### src/rtl/fsm_seq_pkg.sv
// Shared state encoding and width helpers for the fsm_seq_gen sequencer.
package fsm_seq_pkg;

  localparam int STATE_W = 2;

  typedef enum logic [STATE_W-1:0] {
    ST_INIT = 2'd0,
    ST_WAIT = 2'd1,
    ST_RUN  = 2'd2,
    ST_DONE = 2'd3
  } state_e;

  // A single-phase pattern still needs a 1-bit phase port.
  function automatic int calc_ph_w(input int num_ph);
    return (num_ph <= 1) ? 1 : $clog2(num_ph);
  endfunction

endpackage

### src/rtl/fsm_seq_phase_ctr.sv
// Phase and pass counters for fsm_seq_gen: load starts a run, advance steps one
// RUN cycle, clear returns both counters to zero.
module fsm_seq_phase_ctr
  import fsm_seq_pkg::*;
#(
  parameter int NUM_PH   = 5,
  parameter int REPEAT_W = 4,
  parameter int PH_W     = calc_ph_w(NUM_PH)
) (
  input  logic                CLK,
  input  logic                RST_N,
  input  logic                load,
  input  logic                advance,
  input  logic                clear,
  input  logic [REPEAT_W-1:0] rep_cnt,
  output logic [PH_W-1:0]     phase,
  output logic                last_phase,
  output logic                last_pass
);

  localparam logic [PH_W-1:0] LAST_PH = PH_W'(NUM_PH - 1);

  logic [PH_W-1:0]     phase_q, phase_d;
  logic [REPEAT_W-1:0] pass_q, pass_d;

  always_comb begin
    phase_d = phase_q;
    pass_d  = pass_q;
    if (clear) begin
      phase_d = '0;
      pass_d  = '0;
    end else if (load) begin
      phase_d = '0;
      pass_d  = rep_cnt;
    end else if (advance) begin
      // Wrapping at the last phase consumes one extra pass, if any remain.
      if (phase_q == LAST_PH) begin
        phase_d = '0;
        if (pass_q != '0) pass_d = pass_q - 1'b1;
      end else begin
        phase_d = phase_q + 1'b1;
      end
    end
  end

  always_ff @(posedge CLK) begin
    if (!RST_N) begin
      phase_q <= '0;
      pass_q  <= '0;
    end else begin
      phase_q <= phase_d;
      pass_q  <= pass_d;
    end
  end

  assign phase      = phase_q;
  assign last_phase = (phase_q == LAST_PH);
  assign last_pass  = (pass_q == '0);

endmodule

### src/rtl/fsm_seq_gen.sv
// Moore sequencer: waits for ptext[TRIG_BIT], then plays PATTERN (rep_cnt+1 passes).
// Optional WAIT timeout is built when FSM_SEQ_TIMEOUT_EN is defined.
module fsm_seq_gen
  import fsm_seq_pkg::*;
#(
  parameter int                         IN_W     = 2,
  parameter int                         OUT_W    = 3,
  parameter int                         TRIG_BIT = 1,
  parameter int                         NUM_PH   = 5,
  parameter logic [NUM_PH*OUT_W-1:0]    PATTERN  = {3'b100, 3'b100, 3'b000, 3'b000, 3'b010},
  parameter logic [OUT_W-1:0]           IDLE_OUT = '0,
  parameter int                         REPEAT_W = 4,
  parameter int                         TIMEOUT  = 16
) (
  input  logic                         CLK,
  input  logic                         RST_N,
  input  logic                         en,
  input  logic [IN_W-1:0]              ptext,
  input  logic [REPEAT_W-1:0]          rep_cnt,
  input  logic                         abort,
  output logic [OUT_W-1:0]             rtext,
  output logic [calc_ph_w(NUM_PH)-1:0] phase,
  output logic                         busy,
  output logic                         done,
  output logic                         timeout
);

  localparam int PH_W = calc_ph_w(NUM_PH);

  if (TRIG_BIT < 0 || TRIG_BIT >= IN_W || NUM_PH < 1 || TIMEOUT < 1) begin : g_param_check
    $error("fsm_seq_gen: illegal parameter combination");
  end

  state_e          state_q, state_d;
  logic            load, advance, clear;
  logic            last_phase, last_pass;
  logic [PH_W-1:0] ph_cnt;
  logic            trig;
  logic            tmo_hit;
  logic            unused_ptext;

  assign trig         = ptext[TRIG_BIT];
  assign unused_ptext = ^ptext;

`ifdef FSM_SEQ_TIMEOUT_EN
  localparam int TMO_W = $clog2(TIMEOUT + 1);

  logic [TMO_W-1:0] tmo_cnt_q, tmo_cnt_d;
  logic             tmo_pulse_q, tmo_pulse_d;

  // Counter is zero outside WAIT, so every entry to WAIT starts from zero.
  assign tmo_hit     = (state_q == ST_WAIT) && (tmo_cnt_q == TMO_W'(TIMEOUT - 1));
  assign tmo_cnt_d   = (state_q == ST_WAIT && state_d == ST_WAIT) ? tmo_cnt_q + 1'b1 : '0;
  assign tmo_pulse_d = tmo_hit && !trig && !abort;

  always_ff @(posedge CLK) begin
    if (!RST_N) begin
      tmo_cnt_q   <= '0;
      tmo_pulse_q <= 1'b0;
    end else begin
      tmo_cnt_q   <= tmo_cnt_d;
      tmo_pulse_q <= tmo_pulse_d;
    end
  end

  assign timeout = tmo_pulse_q;
`else
  assign tmo_hit = 1'b0;
  assign timeout = 1'b0;
`endif

  fsm_seq_phase_ctr #(
    .NUM_PH   (NUM_PH),
    .REPEAT_W (REPEAT_W),
    .PH_W     (PH_W)
  ) u_phase_ctr (
    .CLK        (CLK),
    .RST_N      (RST_N),
    .load       (load),
    .advance    (advance),
    .clear      (clear),
    .rep_cnt    (rep_cnt),
    .phase      (ph_cnt),
    .last_phase (last_phase),
    .last_pass  (last_pass)
  );

  always_ff @(posedge CLK) begin
    if (!RST_N) state_q <= ST_INIT;
    else        state_q <= state_d;
  end

  // Abort outranks a trigger; the timeout only fires when neither is present.
  always_comb begin
    state_d = state_q;
    load    = 1'b0;
    advance = 1'b0;
    clear   = 1'b0;
    case (state_q)
      ST_INIT: begin
        if (en && !abort) state_d = ST_WAIT;
      end
      ST_WAIT: begin
        if (abort) begin
          state_d = ST_INIT;
          clear   = 1'b1;
        end else if (trig) begin
          state_d = ST_RUN;
          load    = 1'b1;
        end else if (tmo_hit) begin
          state_d = ST_INIT;
        end
      end
      ST_RUN: begin
        if (abort) begin
          state_d = ST_INIT;
          clear   = 1'b1;
        end else begin
          advance = 1'b1;
          if (last_phase && last_pass) state_d = ST_DONE;
        end
      end
      ST_DONE: begin
        state_d = ST_INIT;
        clear   = abort;
      end
      default: begin
        state_d = ST_INIT;
        clear   = 1'b1;
      end
    endcase
  end

  always_comb begin
    rtext = IDLE_OUT;
    busy  = 1'b0;
    done  = 1'b0;
    case (state_q)
      ST_RUN: begin
        rtext = PATTERN[int'(ph_cnt)*OUT_W +: OUT_W];
        busy  = 1'b1;
      end
      ST_DONE: done = 1'b1;
      default: ;
    endcase
  end

  assign phase = ph_cnt;

endmodule

### config.mk
export PLATFORM = asap7
export DESIGN_NAME = fsm_seq_gen
export DESIGN_NICKNAME = d
export VERILOG_FILES = /design/src/rtl/fsm_seq_pkg.sv /design/src/rtl/fsm_seq_phase_ctr.sv /design/src/rtl/fsm_seq_gen.sv
export SDC_FILE = /design/constraint.sdc
export NUM_CORES = 1
export LEC_CHECK = 0
export BUFFER_PORTS_ARGS = -buffer_cell BUFx4_ASAP7_75t_R
export CAP_MARGIN = 15
export CORE_ASPECT_RATIO = 0.6
export CORE_MARGIN = 2.5
export CORE_UTILIZATION = 30
export CORNER = TC
export DETAILED_ROUTE_END_ITERATION = 16
export SKIP_CTS_REPAIR_TIMING = 1
export SLEW_MARGIN = 25
export SYNTH_ARGS = -nofsm -noshare
export SYNTH_HDL_FRONTEND = slang
export SYNTH_SLANG_ARGS = --single-unit
export TNS_END_PERCENT = 5
### constraint.sdc
# times in ps, capacitances in fF
create_clock -name CLK -period 430 [get_ports CLK]
set_clock_uncertainty 10 [all_clocks]
set_input_delay 129 -clock CLK [delete_from_list [all_inputs] [get_ports CLK]]
set_output_delay 129 -clock CLK [all_outputs]
set_load 0.5 [all_outputs]
==> results of run 1 <==
==> final timing paths <==
| check | from | cells past startpoint | slack [ps] | to |
|---|---|---|---|---|
| hold reg to reg | u_phase_ctr.phase[1] | 2 | 72 | register |
| setup reg to reg | state_q[0] | 4 | 182 | u_phase_ctr.pass_q[2] |
| hold / removal | u_phase_ctr.phase[1] | 2 | 72 | register |
| setup / recovery | state_q[1] | 4 | 60 | busy |
==> metrics by stage <==
step                cell area (sq um)  hold slack [ps]  setup slack (ps)  util (%)  std cells
global placement                12.29            73.40             105.8     38.18        130
finish                          12.58            71.71             59.65     39.09        134
global route                    12.58            75.64             48.74     39.09        134
floorplan                       10.26            68.59             152.7         -         88
CTS                             12.58            72.51             57.87     39.09        134
detailed placement              12.29            73.63             105.8     38.18        130
==> per-layer routing <==
layer	GRT usage [%]	share of wire, %	up-vias
M2	6.342	45	410
M1	-	-	332
M7	0	0	-
M5	0.4211	2.6	0
M4	2.148	16	8
M3	3.556	36	59
M6	0	0	0
==> critical path, cell delays in order, from the launching register on <==
cell and delay, ps:
DFFHQNx1 76, INVx1 36, NAND2x1 33, INVx1 17, BUFx4 28
==> cell usage after synthesis, drive strengths merged, types with 3 or more instances <==
| library cell | instances |
|---|---|
| INV | 14 |
| DFFHQN | 11 |
| AND3 | 6 |
| OR4 | 6 |
| BUF | 5 |
| NAND2 | 5 |
| AND2 | 4 |
| OA21 | 4 |
| OR3 | 4 |
| AO32 | 3 |
| NOR2 | 3 |
| OA211 | 3 |
| OAI21 | 3 |
==> logic make-up (layout without fill, tap and decap cells) <==
group                     count (synthesis)  after routing
other                                     1              2
and+or+nand+nor                          35             35
DFF                                      11             11
buffers and inverters                    19             33
AOI/OAI and AO/OA                        19             19
xor gates and xnor gates                  2              2
==> power by group <==
group          total [mW]  switching, mW  leakage [nW]  internal (mW)
clock              0.0198         0.0104         0.273        0.00942
sequential         0.0314       0.000765          2.41         0.0307
combinational     0.00675        0.00306          9.51        0.00368
total              0.0580         0.0143          12.2         0.0438
==> layout make-up <==
type | count | area share (%)
Clock buffer | 4 | 2.318
Inverter | 14 | 5.099
Multi-Input combinational cell | 56 | 46.81
Sequential cell | 11 | 25.49
Tap cell | 32 | 7.416
Tie cell | 2 | 0.6953
Timing Repair Buffer | 15 | 12.17
==> placed cells by master, fill, tap and decap left out <==
| cell | synthesis | layout |
|---|---|---|
| OR3x1 | 4 | 4 |
| DFFHQNx1 | 11 | 11 |
| NAND2x1 | 5 | 5 |
| OR5x1 | 1 | 1 |
| AO221x1 | 1 | 1 |
| AO31x2 | 1 | 1 |
| AND5x1 | 1 | 1 |
| INVx2 | 2 | 2 |
| AND4x1 | 1 | 1 |
| AO32x1 | 3 | 3 |
| NOR2x1 | 3 | 3 |
| AND4x2 | 1 | 1 |
| OAI21x1 | 3 | 3 |
| AND3x1 | 6 | 6 |
| INVx1 | 12 | 12 |
| AOI21x1 | 2 | 2 |
| OR2x2 | 2 | 2 |
| BUFx2 | 4 | 4 |
| BUFx4 | 0 | 15 |
| OA21x2 | 4 | 4 |
| NOR3x1 | 1 | 1 |
| OR4x1 | 6 | 6 |
| AND2x2 | 4 | 4 |
| TIELOx1 | 1 | 2 |
| XNOR2x2 | 2 | 2 |
| AO21x1 | 2 | 2 |
| OA211x2 | 3 | 3 |
==> flow_summary.yaml, run 1 <==
outcome:
  status: "finished clean"
detailed_routing:
  wirelength_microns: 234
  m2_length_microns: 105
  drc: 0
  drtPass1Iterations: 2
  wl_per_cell_microns: 1.746
  wl_m3_microns: 85
  dr_total_vias: 809
  drt_iter0_drc: 19
  viasPerCell: 6.037
  ant_nets: 0
  dr_wl_m4_microns: 37
die:
  top_level_ports: 19
  dieWidth_microns: 12.54
  die_y_microns: 9.521
  rows: 16
  dieArea_sq_um: 119.3
  core_sq_um: 32.19
  initial_core_util_pct: 31.75
clocking:
  cts_tree: "built"
  h-tree-depth: 1
  clock_latency_ps: 40
  clock_sinks: 11
  clk_pin_slew_ps: 22
  cts-root-buf: "BUFx2"
  cts_made_buffers: 3
  clockBufferDepth: 2
synthesis:
  synth_compound_area_share_pct: 21.97
  synth_comb_area_leader: "simple AND/OR/NAND/NOR gates"
  yosys.area.top_type_share_pct: 31.38
  yosys.area_share.simple_pct: 32.52
  syn_area_sq_um: 10.22
  synth_fa_ha_area_share_pct: 0
  synth_area_leaders: "DFFHQNx1 (31%), OR4x1 (6.0%), AND3x1 (5.1%)"
  ys_seq_elements: 11
  ys_seq_area_share_pct: 31.38
  avgSynthCellArea_sq_um: 0.1175
  synth_xor_area_share_pct: 3.138
  ys.flop_type: "DFFHQNx1"
  synth_cell_types: 27
  syn_inst: 87
  yosys_warnings: 1
  synth_area_leader_cell: "DFFHQNx1"
  async_flop_share_pct: 0
pwr:
  powerDensity_nw_per_um2: 4613
  ir_drop_mv: 1.228
  power.total_mw: 0.05804
  p_leak_nw: 12.19
final_layout:
  drive_gt1_share_pct: 37.25
  multi_input_area_sq_um: 5.890
  area_delta_synth_final_pct: 23.10
  register_area_sq_um: 3.208
  n_fill_cell: 160
  finalNetCount: 113
  diodes: 0
worst_setup_path:
  end_kind: "output port"
  crit_required_ps: 291
  critPathKind: "register to output port"
  crit_arrival_ps: 231
  start_kind: "register"
  crit_fanout: 7
grt:
  overflow: 0
  grt_pass1_vias: 754
  grt_max_degree: 12
  grt_usage_pct: 2.516
  grt_pass1_wl_microns: 376
min_path:
  holdCritPathClass: "register to register"
timing:
  fin_crit_ps: 370.3
  finalCritPeriodShare_pct: 86.13
  max_freq_mhz: 2700
  drv_slew: 0
  max-slew-margin-rel_pct: 70.42
  timing.setup.tns_ps: 0
  final_hold_viol_count: 0
  rsz0062_at_grt: "no"
  max_slew.worst_pin.slew_ps: 94.67
  finalSetupViolCount: 0
place:
  portBuffers: 15
  place_congestion: 0.5190
  dpl.hpwl_microns: 193.4
job:
  drv_cap: 0
(Power assumes the default switching activity.)
==> run 2: changes to the inputs <==
--- a/config.mk
+++ b/config.mk
@@ -7,11 +7,14 @@
 export LEC_CHECK = 0
 export BUFFER_PORTS_ARGS = -buffer_cell BUFx4_ASAP7_75t_R
 export CAP_MARGIN = 15
+export CELL_PAD_IN_SITES_DETAIL_PLACEMENT = 0
+export CELL_PAD_IN_SITES_GLOBAL_PLACEMENT = 1
 export CORE_ASPECT_RATIO = 0.6
 export CORE_MARGIN = 2.5
 export CORE_UTILIZATION = 30
 export CORNER = TC
 export DETAILED_ROUTE_END_ITERATION = 16
+export PLACE_DENSITY_LB_ADDON = 0.1
 export SKIP_CTS_REPAIR_TIMING = 1
 export SLEW_MARGIN = 25
 export SYNTH_ARGS = -nofsm -noshare
==> run 2 against run 1 <==
  * Wire length decreased by 0.85%
  * Hold slack better by 2.9 ps
  * Register-to-register slack about the same
  * Clock power shrank 2%
  * Utilization did not move
  * Critical path type unchanged
==> flow_summary.yaml, run 2 (synthesized netlist as in run 1, its figures left out) <==
outcome:
  status: "finished clean"
final_layout:
  n_fill_cell: 170
  diodes: 0
  instances_no_fill: 134
  final_cell_mix: "BUFx4 (15), INVx1 (12), DFFHQNx1 (11), OR4x1 (6), AND3x1 (6)"
  final_common_cell: "BUFx4"
  drive_gt1_share_pct: 37.25
  finalNetCount: 113
  fin_util_pct: 39.09
  area_delta_synth_final_pct: 23.10
worst_setup_path:
  critical_path.startpoint: "state_q[1]"
  critPathKind: "register to output port"
  crit_arrival_ps: 230
  r2r_cells: 4
  start_kind: "register"
  crit_fanout: 7
  end_kind: "output port"
  reg2reg_from: "state_q[0]"
  crit_required_ps: 291
detailed_routing:
  ant_nets: 0
  drt_iter0_drc: 12
  drtPass1Iterations: 2
  drc: 0
  dr_total_vias: 806
  viasPerCell: 6.015
  wl_per_cell_microns: 1.731
  wirelength_microns: 232
die:
  core_sq_um: 32.19
  initial_core_util_pct: 31.75
  die_y_microns: 9.521
  dieWidth_microns: 12.54
  top_level_ports: 19
  dieArea_sq_um: 119.3
  rows: 16
min_path:
  worstHoldStart: "u_phase_ctr.phase[1]"
  min_delay_path_depth: 2
  holdCritPathClass: "register to register"
timing:
  max-slew-margin-rel_pct: 69.42
  timing.setup.tns_ps: 0
  finalCritPeriodShare_pct: 85.83
  rsz0062_at_grt: "no"
  drv_slew: 0
  finalSetupViolCount: 0
  max_freq_mhz: 2710
  hold_slack_ps: 74.63
  final_hold_viol_count: 0
  max_slew.worst_pin.slew_ps: 97.87
  fin_crit_ps: 369.1
clocking:
  clockBufferDepth: 2
  cts_tree: "built"
  h-tree-depth: 1
  cts-root-buf: "BUFx2"
  clock_latency_ps: 40
  clk_pin_slew_ps: 21
  cts_made_buffers: 3
  clock_sinks: 11
grt:
  overflow: 0
  grt_usage_pct: 2.568
  grt_pass1_vias: 785
  grt_pass1_wl_microns: 385
  grt_max_degree: 12
place:
  portBuffers: 15
  place_congestion: 0.5156
  dpl.hpwl_microns: 190.8
  placed_cells: 130
pwr:
  powerDensity_nw_per_um2: 4578
  p_leak_nw: 12.19
  ir_drop_mv: 1.042
job:
  drv_cap: 0
==> run 2: cell counts in the layout (fill, tap and decap cells not counted) <==
No cell type changed its count.
==> run 2: power breakdown <==
group,total [mW],internal (mW),switching (mW)
sequential,0.0315,0.0307,0.000743
combinational,0.00679,0.00368,0.00310
clock,0.0194,0.00942,0.00995
==> run 2: final timing paths <==
kind,slack (ps),end
setup reg to reg,181,u_phase_ctr.pass_q[2]
hold / removal,75,register
setup / recovery,61,busy
hold reg to reg,75,register
==> run 2: final cells by class <==
type                       instances  area, sq um  area share [%]
clock buffer                       4       0.2916           2.318
inverter                          14       0.6415           5.099
multi-input combinational         56        5.890           46.81
sequential                        11        3.208           25.49
tap                               32       0.9331           7.416
tie                                2      0.08748          0.6953
timing repair buffer              15        1.531           12.17
==> run 2: through the flow <==
stage                     area [sq um]  worst slack (ps)  power, mW
after floorplan                  10.26             152.7    0.03706
after global placement           12.29             105.8    0.03947
after detailed placement         12.29             108.1    0.03940
after CTS                        12.58             59.84    0.05818
after global routing             12.58             45.76    0.05957
final                            12.58             60.94    0.05761
==> run 2: per-layer routing <==
| metal | share of wire [%] | track usage [%] | wire length, microns | vias up |
|---|---|---|---|---|
| M3 | 39 | 4.157 | 91 | 45 |
| M7 | 0 | 0 | 0 | - |
| M2 | 44 | 5.623 | 102 | 418 |
| M5 | 4.7 | 0.7368 | 11 | 0 |
| M1 | - | - | - | 332 |
| M6 | 0 | 0 | 0 | 0 |
| M4 | 12 | 2.182 | 27 | 11 |
==> run 2: worst max-delay path, cell delays in order, from the launching register on <==
cell	delay, ps
DFFHQNx1	75
INVx1	34
NAND2x1	36
INVx1	17
BUFx4	29
==> run 3: changes to the inputs <==
==> constraint.sdc (replaced) <==
# times in ps, capacitances in fF
create_clock -name CLK -period 398 [get_ports CLK]
set_clock_uncertainty 10 [all_clocks]
set_input_delay 119.4 -clock CLK [delete_from_list [all_inputs] [get_ports CLK]]
set_output_delay 119.4 -clock CLK [all_outputs]
set_load 0.5 [all_outputs]
==> run 3 against run 2 <==
  * Clock-buffer cell count stayed put
  * Via count increased by 2.9%
  * Design area stayed put
  * Non-clock buffer count stayed put
  * Clock power grew 9.8%
  * Hold slack got worse by 1.2 ps
  * Setup slack worse by 22 ps
  * Critical endpoint unchanged
==> flow_summary.yaml, run 3 (synthesized netlist as in run 1, its figures left out) <==
outcome:
  status: "finished clean"
clocking:
  clk_pin_slew_ps: 23
  clock_sinks: 11
  clock_latency_ps: 41
  clockBufferDepth: 2
  cts-root-buf: "BUFx2"
  cts_tree: "built"
  h-tree-depth: 1
  cts_made_buffers: 3
timing:
  fin_ws_ps: 38.47
  max_slew.worst_pin.slew_ps: 99.44
  max_freq_mhz: 2781
  rsz0062_at_grt: "no"
  fin_crit_ps: 359.5
  final_hold_viol_count: 0
  finalCritPeriodShare_pct: 90.33
  max-slew-margin-rel_pct: 68.93
  timing.setup.tns_ps: 0
  finalSetupViolCount: 0
  drv_slew: 0
grt:
  grt_pass1_vias: 776
  grt_usage_pct: 2.503
  grt_max_degree: 12
  overflow: 0
  grt_pass1_wl_microns: 372
pwr:
  ir_drop_mv: 0.9524
  power.total_mw: 0.06265
  powerDensity_nw_per_um2: 4979
  p_leak_nw: 12.19
worst_setup_path:
  start_kind: "register"
  r2r-end: "u_phase_ctr.pass_q[2]"
  critical_path.startpoint: "state_q[1]"
  critPathKind: "register to output port"
  r2r_cells: 4
  endpoint: "busy"
  worstPathCellList: "INVx1, NAND2x1, INVx1, BUFx4"
  crit_top_cell: "INVx1"
  max_stage_delay_ps: 75
  r2r_setup_slack_ps: 149
  crit_arrival_ps: 230
  end_kind: "output port"
  critPathTopFamily: "buffers and inverters"
  reg2reg_from: "state_q[0]"
  crit_required_ps: 269
  critPathBufInv: 3
  crit_fanout: 7
  critPathSlowestCell: "DFFHQNx1"
  crit_cells: 4
final_layout:
  instances_no_fill: 134
  finalNetCount: 113
  final_cell_mix: "BUFx4 (15), INVx1 (12), DFFHQNx1 (11), OR4x1 (6), AND3x1 (6)"
  drive_gt1_share_pct: 37.25
  final_common_cell: "BUFx4"
  area_delta_synth_final_pct: 23.10
  diodes: 0
place:
  portBuffers: 15
  dpl.hpwl_microns: 193.7
  dpl_worst_slack_ps: 84.96
  placed_cells: 130
  place_congestion: 0.5156
die:
  die_y_microns: 9.521
  top_level_ports: 19
  dieArea_sq_um: 119.3
  dieWidth_microns: 12.54
  initial_core_util_pct: 31.75
  rows: 16
  core_sq_um: 32.19
detailed_routing:
  drtPass1Iterations: 2
  wl_m3_microns: 92
  dr_total_vias: 829
  wl_per_cell_microns: 1.754
  viasPerCell: 6.187
  ant_nets: 0
  drt_iter0_drc: 30
  wirelength_microns: 235
  m2_length_microns: 99
  drc: 0
  dr_wl_m4_microns: 31
job:
  drv_cap: 0
min_path:
  holdCritPathClass: "register to register"
-- run 3: worst min-delay path by stage --
stage / to / from / slack (ps) / cells after the start
after floorplan: register / u_phase_ctr.phase[0] / 69 / 2
after global placement: u_phase_ctr.pass_q[1] / u_phase_ctr.pass_q[1] / 72 / 2
after detailed placement: register / u_phase_ctr.phase[1] / 74 / 2
after CTS: register / u_phase_ctr.phase[1] / 74 / 2
after global routing: register / u_phase_ctr.phase[1] / 76 / 2
final: register / u_phase_ctr.phase[1] / 73 / 2
-- run 3: power by group --
group	internal, mW	leakage, nW	switching, mW	total [mW]
combinational	0.00398	9.51	0.00338	0.00737
sequential	0.0332	2.41	0.000801	0.0340
clock	0.0102	0.273	0.0111	0.0213
total	0.0473	12.2	0.0153	0.0626
-- run 3: cell type report --
class	instances	area, sq um
multi-input cells	56	5.890
repair buffers	15	1.531
clock buffers	4	0.2916
flip-flops and latches	11	3.208
tie cells	2	0.08748
well taps	32	0.9331
fillers	167	19.61
inverters	14	0.6415
-- run 3: through the flow --
stage          cell area, sq um  hold slack [ps]  utilization (%)
3_5_place_dp              12.29            73.80            38.18
4_1_cts                   12.58            73.69            39.09
5_1_grt                   12.58            75.53            39.09
6_report                  12.58            73.42            39.09
3_3_place_gp              12.29            72.45            38.18
2_1_floorplan             10.26            68.59                -
-- run 3: worst min-delay path, delay by kind of cell (launching register included) --
kind	cells	cell delay, ps
DFF	1	69
and+or+nand+nor	1	17
AOI/OAI and AO/OA	1	12
-- run 3: routing by layer --
metal  vias to the layer above  GRT usage [%]  share of wire, %
M1                         332              -                 -
M5                           0         0.7368               4.7
M7                           -              0                 0
M2                         433          5.362                42
M4                          13          2.284                13
M3                          51          4.026                39
M6                           0              0                 0
